==> src/rtl/alu_pkg.sv <==
// Shared ALU opcode encodings and FSM state type for the multi-cycle ALU
// and the alu_control decoder.
package alu_pkg;

  localparam logic [3:0] ALU_AND   = 4'b0000;
  localparam logic [3:0] ALU_OR    = 4'b0001;
  localparam logic [3:0] ALU_ADD   = 4'b0010;
  localparam logic [3:0] ALU_SUB   = 4'b0110;
  localparam logic [3:0] ALU_SLT   = 4'b0111;
  localparam logic [3:0] ALU_NOR   = 4'b1100;
  localparam logic [3:0] ALU_MULTU = 4'b1000;
  localparam logic [3:0] ALU_DIVU  = 4'b1001;

  typedef enum logic [1:0] {
    ST_IDLE,
    ST_CALC,
    ST_DONE
  } state_t;

  function automatic logic is_multicycle(input logic [3:0] op);
    return (op == ALU_MULTU) || (op == ALU_DIVU);
  endfunction

endpackage

==> src/rtl/muldiv_iter.sv <==
// Iterative unsigned shift-add multiplier / restoring divider sharing one
// 2*WIDTH accumulator; go loads operands, last flags the final iteration.
module muldiv_iter
  import alu_pkg::*;
#(
  parameter int unsigned WIDTH = 32
) (
  input  logic             clk,
  input  logic             rst_n,
  input  logic             go,
  input  logic             step,
  input  logic             op_div,
  input  logic [WIDTH-1:0] a,
  input  logic [WIDTH-1:0] b,
  output logic             last,
  output logic [WIDTH-1:0] lo_next,
  output logic [WIDTH-1:0] hi_next
);

  localparam int unsigned CW = $clog2(WIDTH);

  logic [2*WIDTH-1:0] acc;
  logic [2*WIDTH-1:0] acc_next;
  logic [WIDTH-1:0]   operand_b;
  logic               div_q;
  logic [CW-1:0]      count;
  logic [WIDTH:0]     sum;
  logic [WIDTH:0]     trial;
  logic [WIDTH:0]     diff;
  logic               fits;

  // Upper half is partial product / partial remainder; lower half shifts out
  // multiplier bits or shifts in quotient bits.
  always_comb begin
    sum      = {1'b0, acc[2*WIDTH-1:WIDTH]} + (acc[0] ? {1'b0, operand_b} : '0);
    trial    = acc[2*WIDTH-1:WIDTH-1];
    diff     = trial - {1'b0, operand_b};
    fits     = trial >= {1'b0, operand_b};
    acc_next = acc;
    if (div_q) begin
      if (fits) acc_next = {diff[WIDTH-1:0], acc[WIDTH-2:0], 1'b1};
      else      acc_next = {trial[WIDTH-1:0], acc[WIDTH-2:0], 1'b0};
    end else begin
      acc_next = {sum, acc[WIDTH-1:1]};
    end
  end

  always_ff @(posedge clk) begin
    if (!rst_n) begin
      acc       <= '0;
      operand_b <= '0;
      div_q     <= 1'b0;
      count     <= '0;
    end else if (go) begin
      acc       <= {{WIDTH{1'b0}}, a};
      operand_b <= b;
      div_q     <= op_div;
      count     <= CW'(WIDTH - 1);
    end else if (step) begin
      acc <= acc_next;
      if (count != '0) count <= count - 1'b1;
    end
  end

  assign last    = (count == '0);
  assign lo_next = acc_next[WIDTH-1:0];
  assign hi_next = acc_next[2*WIDTH-1:WIDTH];

endmodule

==> src/rtl/multicycle_alu.sv <==
// Multi-cycle ALU: single-cycle logic/arithmetic ops plus iterative MULTU/DIVU
// behind a start/ready/done handshake.
module multicycle_alu
  import alu_pkg::*;
#(
  parameter int unsigned WIDTH = 32
) (
  input  logic             clk,
  input  logic             rst_n,
  input  logic             start,
  input  logic [3:0]       alu_control,
  input  logic [WIDTH-1:0] A,
  input  logic [WIDTH-1:0] B,
  output logic             ready,
  output logic             done,
  output logic [WIDTH-1:0] result,
  output logic [WIDTH-1:0] result_hi,
  output logic             zero,
  output logic             div_by_zero
);

  state_t           state;
  logic             div_q;
  logic             bz_q;
  logic             accept;
  logic             go;
  logic             last;
  logic [WIDTH-1:0] alu_y;
  logic [WIDTH-1:0] lo_next;
  logic [WIDTH-1:0] hi_next;

  assign ready  = (state != ST_CALC);
  assign done   = (state == ST_DONE);
  assign accept = start && ready;
  assign go     = accept && is_multicycle(alu_control);

  always_comb begin
    alu_y = '0;
    case (alu_control)
      ALU_AND: alu_y = A & B;
      ALU_OR:  alu_y = A | B;
      ALU_ADD: alu_y = A + B;
      ALU_SUB: alu_y = A - B;
      ALU_SLT: alu_y = {{(WIDTH-1){1'b0}}, ($signed(A) < $signed(B))};
      ALU_NOR: alu_y = ~(A | B);
      default: alu_y = '0;
    endcase
  end

  muldiv_iter #(.WIDTH(WIDTH)) u_muldiv (
    .clk     (clk),
    .rst_n   (rst_n),
    .go      (go),
    .step    (state == ST_CALC),
    .op_div  (alu_control == ALU_DIVU),
    .a       (A),
    .b       (B),
    .last    (last),
    .lo_next (lo_next),
    .hi_next (hi_next)
  );

  always_ff @(posedge clk) begin
    if (!rst_n) begin
      state       <= ST_IDLE;
      result      <= '0;
      result_hi   <= '0;
      zero        <= 1'b1;
      div_by_zero <= 1'b0;
      div_q       <= 1'b0;
      bz_q        <= 1'b0;
    end else begin
      case (state)
        ST_IDLE, ST_DONE: begin
          if (accept) begin
            if (is_multicycle(alu_control)) begin
              state <= ST_CALC;
              div_q <= (alu_control == ALU_DIVU);
              bz_q  <= (B == '0);
            end else begin
              state       <= ST_DONE;
              result      <= alu_y;
              result_hi   <= '0;
              zero        <= (alu_y == '0);
              div_by_zero <= 1'b0;
            end
          end else begin
            state <= ST_IDLE;
          end
        end
        ST_CALC: begin
          // Capture the final iteration's value on the same edge it is computed.
          if (last) begin
            state       <= ST_DONE;
            result      <= lo_next;
            result_hi   <= hi_next;
            zero        <= (lo_next == '0);
            div_by_zero <= div_q && bz_q;
          end
        end
        default: state <= ST_IDLE;
      endcase
    end
  end

endmodule

==> config.mk <==
export PLATFORM = ihp-sg13g2
export DESIGN_NAME = multicycle_alu
export DESIGN_NICKNAME = d
export VERILOG_FILES = /design/src/rtl/alu_pkg.sv /design/src/rtl/muldiv_iter.sv /design/src/rtl/multicycle_alu.sv
export SDC_FILE = /design/constraint.sdc
export NUM_CORES = 1
export LEC_CHECK = 0
export ABC_CLOCK_PERIOD_IN_PS = 4700
export BUFFER_PORTS_ARGS = -buffer_cell sg13g2_buf_2
export CORE_ASPECT_RATIO = 1.25
export CORE_MARGIN = 17
export CORE_UTILIZATION = 57
export CTS_BUF_LIST = sg13g2_buf_2 sg13g2_buf_4 sg13g2_buf_8
export DETAILED_ROUTE_END_ITERATION = 6
export GPL_TIMING_DRIVEN = 0
export PLACE_DENSITY = 0.81
export REMOVE_ABC_BUFFERS = 1
export SLEW_MARGIN = 20
export SYNTH_ARGS = -nofsm -noshare
export SYNTH_HDL_FRONTEND = slang
export SYNTH_HIERARCHICAL = 1
export SYNTH_SLANG_ARGS = --single-unit
export TNS_END_PERCENT = 30
==> constraint.sdc <==
create_clock -name clk -period 4.7 [get_ports clk]
set_input_delay 0.94 -clock clk [delete_from_list [all_inputs] [get_ports clk]]
set_output_delay 0.94 -clock clk [all_outputs]
set_load 0.01 [all_outputs]
**Word-level counts from Yosys, hierarchy flattened**

Index checks and enable logic that the tools add are counted.

- Register bits after elaboration: 172
- Input bits: 71

- Add/sub/neg operators: 5
- Magnitude comparators: 2
- Eq/ne operators: 13
- Mux-type cells: 29
- Bitwise logic cells: 4
- Reduce and logical (&&, ||, !) cells: 19

Operator list:

| cell | count |
|---|---|
| $mux W32 | 9 |
| $pmux W32 S6 | 1 |
| $mux W64 | 2 |
| $pmux W32 S2 | 2 |
| $logic_not A32 Y1 | 3 |
| $sub A32 B32 Y32 | 2 |
| $add A32 B32 Y33 | 1 |
| $ge A33 B32 Y1 | 1 |
| $add A32 B32 Y32 | 1 |
| $and A32 B32 Y32 | 1 |
| $lt A32 B32 Y1 | 1 |
| $not A32 Y32 | 1 |
| $or A32 B32 Y32 | 1 |
| $mux W5 | 3 |
| $eq A4 B4 Y1 const B | 3 |
| $eq A4 B3 Y1 const B | 2 |
| $mux W1 | 6 |
| $mux W2 | 3 |
| $ne A2 B2 Y1 const B | 3 |
| $reduce_bool A2 Y1 | 3 |
| $logic_not A5 Y1 | 1 |
| $reduce_bool A5 Y1 | 1 |
| $sub A5 B1 Y5 const B | 1 |
| $eq A4 B1 Y1 const B | 1 |
| 15 further kinds | 19 |

**Logic depth before layout (Yosys ltp)**

Gate-level depths: netlist of run 1.

- Depth after elaboration: 7
- Depth in mapped cells: 23

**Cells and area by module**

The synthesis of run 1 kept the hierarchy.

Modules (own cells, without submodules):

| module | instances | cells each | area each (um^2) |
|---|---|---|---|
| muldiv_iter | 1 | 1495 | 17956.4 |
| multicycle_alu | 1 | 1415 | 15944.4 |

**Worst setup path after synthesis of run 1**

Ideal clock, no wire load.

- Path kind: input to register
- Start point: input port B[0]
- End point: register zero
- Library setup time: 129 ps
- Data arrival time: 2992 ps
- Data required time: 4571 ps
- Setup slack: 1579 ps
- Stages: 17
- Buffers on the path: 3
- Cells stage by stage: buf_4 > a21o_1 > and3_1 > a22oi_1 > buf_1 > and3_1 > buf_1 > nor4_1 > nor4_2 > nor3_1 > o21ai_1 > a21oi_1 > mux2_1 > a221oi_1 > and3_1 > nand4_1 > o21ai_1

- Cells in the longest elaborated chain, start to end: 7
- Elaborated cells between the ends (all ways): 11
- Those cells by class: add/sub: 2; order compare: 1; mux: 4; bitwise: 3; reduce/logical: 1

RTL lines:

| element | line | RTL |
|---|---|---|
| start: declaration | multicycle_alu.sv:13 | `input logic [WIDTH-1:0] B,` |
| parallel branches: the longest is 2 deep, another holds $sub A32 B32 Y32 | n/a |  |
| $pmux W32 S6 * | multicycle_alu.sv:39 | `case (alu_control)` |
| $logic_not A32 Y1 * | multicycle_alu.sv:84 | `zero <= (alu_y == '0);` |
| $mux W1 * | multicycle_alu.sv:76 | `if (is_multicycle(alu_control)) begin` |
| $mux W1 * | multicycle_alu.sv:75 | `if (accept) begin` |
| $pmux W1 S2 * | multicycle_alu.sv:73 | `case (state)` |
| end signal: assignment | multicycle_alu.sv:84 |  |
| end signal: assignment | multicycle_alu.sv:97 | `zero <= (lo_next == '0);` |
| end: declaration | multicycle_alu.sv:18 | `output logic zero,` |

Every way passes the cells marked *. The select of a mux whose other input is x is not followed.
A chain may end at the register's enable or synchronous reset.

**Worst setup path after layout of run 1**

Ends and elaborated chain as after synthesis.

==> results_dict.tcl, run 1 <==
set metrics [dict create \
    antenna_left 0 \
    rsz0062_at_grt "false" \
    n_antenna_cell 0 \
    crit_path_max_fanout 8 \
    cts_sinks 172 \
    avgSynthCellArea_um2 11.65 \
    routed_via_density 6.819 \
    slew_violations 0 \
    die_w_um 252.1 \
    dp_hpwl_mm 74.73 \
    dp.cells 3276 \
    synth_area_um2 33900 \
    vias 22760 \
    ys.warnings.count 4 \
    drt_iter0_markers 2564 \
    layout.cells.non_filler 3337 \
    fill_cells 3187 \
    violations "max-fanout violations" \
    start_util 0.5810 \
    regToRegStartpoint "u_muldiv/operand_b[10]" \
    cts_max_path_buffers 3 \
    switchingPower_mw 1.007 \
    area_growth_pct 11.25 \
    gp_congestion 0.5177 \
    power_frac_clock 0.307 \
    layout_commonest_cell "nor2_1" \
    outcome "complete, but fails checks" \
    nets 3398 \
    htreeDepth 5 \
    grt_first_pass_wirelength_mm 139.9 \
    grt_pass1_vias 20350 \
    synth.yosys.seq_area_share 0.2486 \
    hold_buffers 0 \
    endpoint "zero" \
    numCtsBuffers 49 \
    worstPathRequired_ns 4.89 \
    p_per_area_nw_per_um2 108.3 \
    peakVddDrop_v 0.003313 \
    period_share 0.9496 \
    antenna_found_initial 0 \
    wire_per_inst_um 27.48 \
    cts_tree "done" \
    swShare 0.2466 \
    reg2reg_slack_ns 0.64 \
    reg2reg_to "zero" \
    drt-total-wl_mm 91.70 \
    maxCapViolCount 0 \
    period_minus_slack_ns 4.463 \
    taps 0 \
    slew_headroom 0.7496 \
    cts-root-buf "buf_8" \
    cts_setup_buffers 0 \
    multiInputGateArea_um2 22550 \
    fmax_mhz 224.1 \
    worst_slack_ns 0.2367 \
    finalPower_mw 4.084 \
    core_area_um2 58360 \
    drv_fanout 1 \
    dpl_worst_slack_ns 0.06890 \
    rows 71 \
    final_cell_mix "nor2_1 (452), buf_1 (339), a21oi_1 (302)" \
    synth_cell_types 39 \
    post_cts_resized 0 \
    drc 0 \
    worstPathArrival_ns 4.66 \
    crit_path_end_kind "register" \
    skew_ns 0.01443 \
    reg2reg_depth 21 \
    tightest_slew_ns 0.6279 \
    finalHoldViolCount 0 \
    hold-worst-slack_ns 0.2951 \
    p_int_mw 3.076 \
    ys_ff_latch 172 \
    dr.pass1.iters 5 \
    final_layout_size_suffix_gt1_frac 0.06293 \
    p_leak_nw 1448 \
    p_seq_frac 0.500 \
    crit_start "B[0]" \
    grtUsageTotal 0.1523 \
    port_buffers 138 \
    path_clk_slew_ns 0.03 \
    seqCellArea_um2 8426 \
    syn_inst 2910 \
    hold_path_class "reg -> reg" \
    die_h_um 306.7 \
    combinationalPowerShare 0.194 \
    finalSetupViolCount 0 \
    crit_type "in -> reg" \
    io_pins 139 \
    startpoint_type "input port" \
    overflow 0 \
    fp.dieArea_um2 77330 \
    grt_max_degree 17 \
    clk_latency_ns 0.33 \
]
==> synth_stat cells (all sizes together) <==
library cell / count / area, um^2
a22oi: 82 / 889.6
or3: 9 / 114.3
and3: 32 / 406.4
nand4: 47 / 511.7
a21oi: 308 / 2827
nor4: 50 / 598.8
a221oi: 58 / 841.9
and2: 63 / 571.5
nand2: 286 / 2076
nor3: 115 / 1072
inv: 101 / 560.6
nor2: 454 / 3302
nand3: 93 / 843.7
mux2: 44 / 798.3
nand3b: 18 / 228.6
or4: 8 / 116.1
buf: 281 / 2353
a21o: 44 / 558.8
tiehi: 2 / 14.52
nand2b: 112 / 1016
xnor2: 116 / 1684
and4: 9 / 130.6
or2: 36 / 326.6
xor2: 50 / 725.8
dfrbpq: 172 / 8426
nor2b: 66 / 602.4
o21ai: 254 / 2304
==> sequential cells by signal, indices dropped and copies added (netlist names), 2 cells and up <==
name / count
result: 32
u_muldiv/count: 5
u_muldiv/operand_b: 32
u_muldiv/acc: 64
result_hi: 32
state: 2
==> how the worst min path moves through the flow <==
stage,to,start,cells past startpoint
3_3_place_gp,result[20],result[20],2
4_1_cts,result[24],result[24],2
2_1_floorplan,bz_q,bz_q,2
6_report,result[9],result[9],2
5_1_grt,result[30],result[30],2
3_5_place_dp,result[11],result[11],2
==> metrics by stage <==
| step | cell area [um^2] | util | setup TNS [ns] |
|---|---|---|---|
| floorplan | 32780 | - | 0 |
| global placement | 34040 | 0.5832 | -160.87 |
| detailed placement | 36500 | 0.6254 | 0 |
| CTS | 37720 | 0.6463 | 0 |
| global route | 37720 | 0.6463 | 0 |
| finish | 37720 | 0.6463 | 0 |
==> power by group through the flow <==
| stage | registers [mW] | logic (mW) | clock network, mW |
|---|---|---|---|
| 6_report | 2.04 | 0.791 | 1.25 |
| 5_1_grt | 2.04 | 0.859 | 1.33 |
| 4_1_cts | 2.04 | 0.769 | 1.26 |
| 3_5_place_dp | 2.06 | 0.765 | 0 |
| 3_3_place_gp | 2.07 | 0.690 | 0 |
| 2_1_floorplan | 2.06 | 0.473 | 0 |
==> worst max-delay path: stages <==
cell	delay (ns)
buf_2	0.08
buf_1	0.16
nor2b_1	0.19
o21ai_1	0.07
a221oi_1	0.47
o21ai_1	0.43
o21ai_1	0.47
a22oi_1	0.17
nor3_1	0.25
xor2_1	0.13
a221oi_1	0.28
nand4_1	0.17
or4_1	0.23
nor4_1	0.29
nand4_1	0.21
o21ai_1	0.12
==> area by class of cell <==
| cell class | count | area share |
|---|---|---|
| sequential | 172 | 0.2234 |
| clock inverter | 12 | 0.001732 |
| multi-input combinational | 2354 | 0.5978 |
| inverter | 101 | 0.01486 |
| tie | 172 | 0.03310 |
| timing repair buffer | 477 | 0.09842 |
| clock buffer | 49 | 0.03064 |
==> routing by layer <==
layer | up-vias | routed length, um | track usage
Metal1 | 10770 | - | -
Metal2 | 10200 | 41690 | 0.3949
Metal4 | 30 | 13090 | 0.02406
Metal5 | - | 245 | 0
Metal3 | 1758 | 36670 | 0.2142
==> cell families (layout without fill, tap and decap cells) <==
| logic type | count (synthesis) | after routing | share of synthesized area |
|---|---|---|---|
| simple gates | 1398 | 1398 | 0.3515 |
| xor+xnor | 166 | 166 | 0.07108 |
| flops | 172 | 172 | 0.2486 |
| compound gates | 746 | 746 | 0.2189 |
| other cells | 2 | 172 | 0.0004282 |
| mux | 44 | 44 | 0.02355 |
| buf+inv | 382 | 639 | 0.08595 |
Power figures use the tool's default switching activity.
==> run 2, diff against run 1 <==
- BUFFER_PORTS_ARGS: -buffer_cell sg13g2_buf_2 -> unset
- DONT_BUFFER_PORTS: unset -> 1
- PLACE_DENSITY: 0.81 -> 0.78
==> results_dict.tcl, run 2 (same netlist as run 1, synthesis figures left out) <==
set metrics [dict create \
    outcome "complete, but fails checks" \
    violations "max-fanout violations" \
    nets 3160 \
    largest_reg_flops 64 \
    crit_start "B[0]" \
    finalPower_mw 3.965 \
    crit_path_max_fanout 12 \
    io_pins 139 \
    routed_via_density 6.981 \
    grtUsageTotal 0.1487 \
    grt_max_degree 50 \
    layout_commonest_cell "nor2_1" \
    area_growth_pct 5.416 \
    fp.dieArea_um2 77330 \
    finalSetupViolCount 0 \
    htreeDepth 5 \
    wl_metal3_mm 35.86 \
    taps 0 \
    cts_sinks 172 \
    wl_metal4_mm 11.60 \
    final_area_um2 35740 \
    reg2reg_depth 21 \
    regToRegStartpoint "u_muldiv/acc[36]" \
    endpoint "zero" \
    dp_hpwl_mm 71.51 \
    cts_tree "done" \
    worstPathRequired_ns 4.90 \
    top_register "u_muldiv/acc" \
    numCtsBuffers 49 \
    wire_per_inst_um 28.77 \
    peakVddDrop_v 0.003102 \
    antenna_left 0 \
    skew_ns 0.01693 \
    drc 0 \
    core_area_um2 58360 \
    startpoint_type "input port" \
    drt_iter0_markers 2081 \
    p_leak_nw 1526 \
    fmax_mhz 247.0 \
    maxCapViolCount 0 \
    port_buffers 0 \
    hold_buffers 0 \
    die_w_um 252.1 \
    crit_type "in -> reg" \
    final_cell_mix "nor2_1 (452), a21oi_1 (302), nand2_1 (286)" \
    gp_congestion 0.5226 \
    worstPathArrival_ns 4.24 \
    finalHoldViolCount 0 \
    reg2reg_to "zero" \
    slew_violations 0 \
    p_per_area_nw_per_um2 110.9 \
    start_util 0.5810 \
    cts-root-buf "buf_8" \
    rows 71 \
    wl_metal2_mm 41.53 \
    post_cts_resized 0 \
    period_share 0.8613 \
    antenna_found_initial 0 \
    final_layout_size_suffix_gt1_frac 0.02323 \
    drt-total-wl_mm 89.14 \
    fill_cells 3374 \
    crit_path_end_kind "register" \
    placed_cell_area_um2 34520 \
    overflow 0 \
    cts_max_path_buffers 3 \
    grt_first_pass_wirelength_mm 136.1 \
    dr.pass1.iters 5 \
    rsz0062_at_grt "false" \
    reg2reg_slack_ns 0.84 \
    cts_setup_buffers 0 \
    path_clk_slew_ns 0.03 \
    die_h_um 306.7 \
    hold_path_class "reg -> reg" \
    vias 21630 \
    n_antenna_cell 0 \
    slew_headroom 0.7938 \
    fin_util 0.6124 \
    period_minus_slack_ns 4.048 \
    drv_fanout 1 \
    tightest_slew_ns 0.5171 \
    grt_pass1_vias 19530 \
    clk_latency_ns 0.34 \
]
run 2: changes by cell type in the layout (fill, tap and decap cells not counted):
cell and delta:
buf_1 -100, buf_2 -138
run 2: critical path, cell delays in order:
cell and delay (ns):
nor2b_1 0.14, o21ai_1 0.07, a221oi_1 0.42, o21ai_1 0.40, o21ai_1 0.50, and2_1 0.21, o21ai_1 0.08, nor4_1 0.33
and3_1 0.20, nand4_1 0.13, or4_1 0.25, nor4_1 0.26, nand4_1 0.18, o21ai_1 0.13
run 2: power breakdown:
| part | switching, mW | total, mW | internal [mW] |
|---|---|---|---|
| registers | 0.0219 | 2.05 | 2.02 |
| clock network | 0.477 | 1.25 | 0.771 |
| logic | 0.421 | 0.670 | 0.248 |
| total | 0.920 | 3.97 | 3.04 |
run 2: through the flow:
step | hold slack (ns) | worst slack, ns | setup TNS [ns] | cells
final | 0.3269 | 0.6520 | 0 | 3099
after global routing | 0.3513 | 0.4770 | 0 | 3099
after CTS | 0.3314 | 0.7226 | 0 | 3099
after detailed placement | 0.3239 | 0.3695 | 0 | 3038
after global placement | 0.2922 | -2.145 | -168.03 | 2799
after floorplan | 0.2835 | 0.5040 | 0 | 2799
run 2: worst min-delay path by stage:
stage	startpoint	to	slack (ns)	cells past startpoint
final	u_muldiv/count[4]	u_muldiv/count[4]	0.33	2
after floorplan	bz_q	bz_q	0.28	2
after detailed placement	u_muldiv/count[4]	u_muldiv/count[4]	0.32	2
after CTS	u_muldiv/count[4]	u_muldiv/count[4]	0.33	2
after global routing	result[9]	result[9]	0.35	2
after global placement	bz_q	bz_q	0.29	2
run 2: layout make-up:
class | instances | area (um^2) | area share
tie | 172 | 1248 | 0.03493
sequential | 172 | 8426 | 0.2358
clock inverter | 12 | 65.32 | 0.001828
timing repair buffer | 239 | 1735 | 0.04853
inverter | 101 | 560.7 | 0.01569
clock buffer | 49 | 1156 | 0.03234
multi-input combinational | 2354 | 22550 | 0.6309
run 2: per-layer routing:
metal,vias up,track usage,share of wire
Metal4,24,0.03042,0.13
Metal5,-,0,0.0018
Metal2,9864,0.3788,0.47
Metal3,1466,0.2088,0.40
Metal1,10280,-,-
==> run 3, diff against run 2 <==
- CTS_BUF_LIST: sg13g2_buf_2 sg13g2_buf_4 sg13g2_buf_8 -> sg13g2_buf_4
==> results_dict.tcl, run 3 (same netlist as run 1, synthesis figures left out) <==
set metrics [dict create \
    rsz0062_at_grt "false" \
    layout.cells.non_filler 3099 \
    drc 0 \
    routed_via_density 6.994 \
    p_per_area_nw_per_um2 99.06 \
    hold_path_class "reg -> reg" \
    worstPathRequired_ns 5.00 \
    seqCellArea_um2 8426 \
    tightest_slew_ns 0.5531 \
    dp.cells 3038 \
    core_area_um2 58360 \
    dr.pass1.iters 5 \
    peakVddDrop_v 0.001540 \
    vias 21680 \
    io_pins 139 \
    final_layout_size_suffix_gt1_frac 0.02323 \
    drv_fanout 1 \
    wl_metal4_mm 11.48 \
    placed_cell_area_um2 34520 \
    cpMaxStageDelayCell "o21ai_1" \
    hold_buffers 0 \
    endpoint "zero" \
    final_cell_mix "nor2_1 (452), a21oi_1 (302), nand2_1 (286)" \
    antenna_found_initial 0 \
    drt_iter0_markers 2072 \
    overflow 0 \
    finalSetupViolCount 0 \
    area_growth_pct 4.105 \
    multiInputGateArea_um2 22550 \
    grt_first_pass_wirelength_mm 136.0 \
    antenna_left 0 \
    slew_violations 0 \
    period_minus_slack_ns 4.023 \
    drt-total-wl_mm 89.19 \
    top_layer "Metal5" \
    maxCapViolCount 0 \
    fin_util 0.6048 \
    port_buffers 0 \
    top_register "u_muldiv/acc" \
    violations "max-fanout violations" \
    crit_start "B[0]" \
    start_util 0.5810 \
    period_share 0.8559 \
    fp.dieArea_um2 77330 \
    die_h_um 306.7 \
    wl_metal2_mm 41.66 \
    cts_sinks 172 \
    p_leak_nw 1531 \
    nets 3160 \
    finalHoldViolCount 0 \
    skew_ns 0.01998 \
    largest_reg_flops 64 \
    path_clk_slew_ns 0.04 \
    clk_latency_ns 0.44 \
    htreeDepth 5 \
    cpMostUsedCell "o21ai_1" \
    cts_setup_buffers 0 \
    outcome "complete, but fails checks" \
    die_w_um 252.1 \
    taps 0 \
    critPathMaxStageDelay_ns 0.46 \
    grt_pass1_vias 19520 \
    final_area_um2 35300 \
    n_antenna_cell 0 \
    regToRegStartpoint "u_muldiv/operand_b[10]" \
    cts_max_path_buffers 3 \
    crit_chain "nor2b_1 -> o21ai_1 -> a221oi_1 -> o21ai_1 -> o21ai_1 -> and2_1 -> o21ai_1 -> nor4_1 -> and3_1 -> nand4_1 -> or4_1 -> nor4_1 -> nand4_1 -> o21ai_1" \
    crit_path_end_kind "register" \
    fill_cells 3435 \
    cts_tree "done" \
    fmax_mhz 248.6 \
    worstPathArrival_ns 4.32 \
    grtUsageTotal 0.1485 \
    numCtsBuffers 49 \
    wl_metal3_mm 35.80 \
    gp_congestion 0.5226 \
    startpoint_type "input port" \
    post_cts_resized 0 \
    grt_max_degree 50 \
    reg2reg_to "zero" \
    reg2reg_depth 21 \
    wire_per_inst_um 28.78 \
    dp_hpwl_mm 71.51 \
    reg2reg_slack_ns 0.79 \
    cts-root-buf "buf_4" \
    layout_commonest_cell "nor2_1" \
    crit_type "in -> reg" \
    slew_headroom 0.7794 \
    rows 71 \
    crit_path_max_fanout 12 \
]
==> run 3: cell count changes in the layout (fill, tap and decap cells not counted) <==
cell	delta
buf_4	+49
buf_8	-49
==> run 3: metrics by stage <==
step	power [mW]	hold WS, ns	TNS, ns	worst slack, ns
6_report	3.496	0.3304	0	0.6771
5_1_grt	3.638	0.3567	0	0.5024
4_1_cts	3.484	0.3357	0	0.8313
3_5_place_dp	2.713	0.3239	0	0.3695
3_3_place_gp	2.670	0.2922	-168.03	-2.145
2_1_floorplan	2.534	0.2835	0	0.5040
==> run 3: power by group <==
group          internal [mW]  switching [mW]
registers               2.01          0.0220
clock network          0.390           0.397
logic                  0.248           0.423
==> run 3: worst max-delay path, delay by kind of cell <==
kind             cells  cell delay, ns
AO/OA/AOI/OAI        6            1.54
AND/OR/NAND/NOR      8            1.82
==> run 3: final cells by class <==
class	instances	share of cell area
inverters	101	0.01588
tie cells	172	0.03537
repair buffers	239	0.04914
flip-flops and latches	172	0.2387
multi-input cells	2354	0.6389
clock inverters	12	0.001851
clock buffers	49	0.02015
==> run 3: worst min-delay path by stage <==
| stage | from | to | slack, ns | cells after the start |
|---|---|---|---|---|
| finish | u_muldiv/count[4] | u_muldiv/count[4] | 0.33 | 2 |
| global route | u_muldiv/count[4] | u_muldiv/count[4] | 0.36 | 2 |
| CTS | u_muldiv/count[4] | u_muldiv/count[4] | 0.34 | 2 |
| detailed placement | u_muldiv/count[4] | u_muldiv/count[4] | 0.32 | 2 |
| global placement | bz_q | bz_q | 0.29 | 2 |
| floorplan | bz_q | bz_q | 0.28 | 2 |
==> run 3: routing by layer <==
metal | GRT usage | up-vias
Metal5 | 0 | -
Metal4 | 0.02648 | 32
Metal3 | 0.2086 | 1405
Metal2 | 0.3825 | 9952
Metal1 | - | 10290
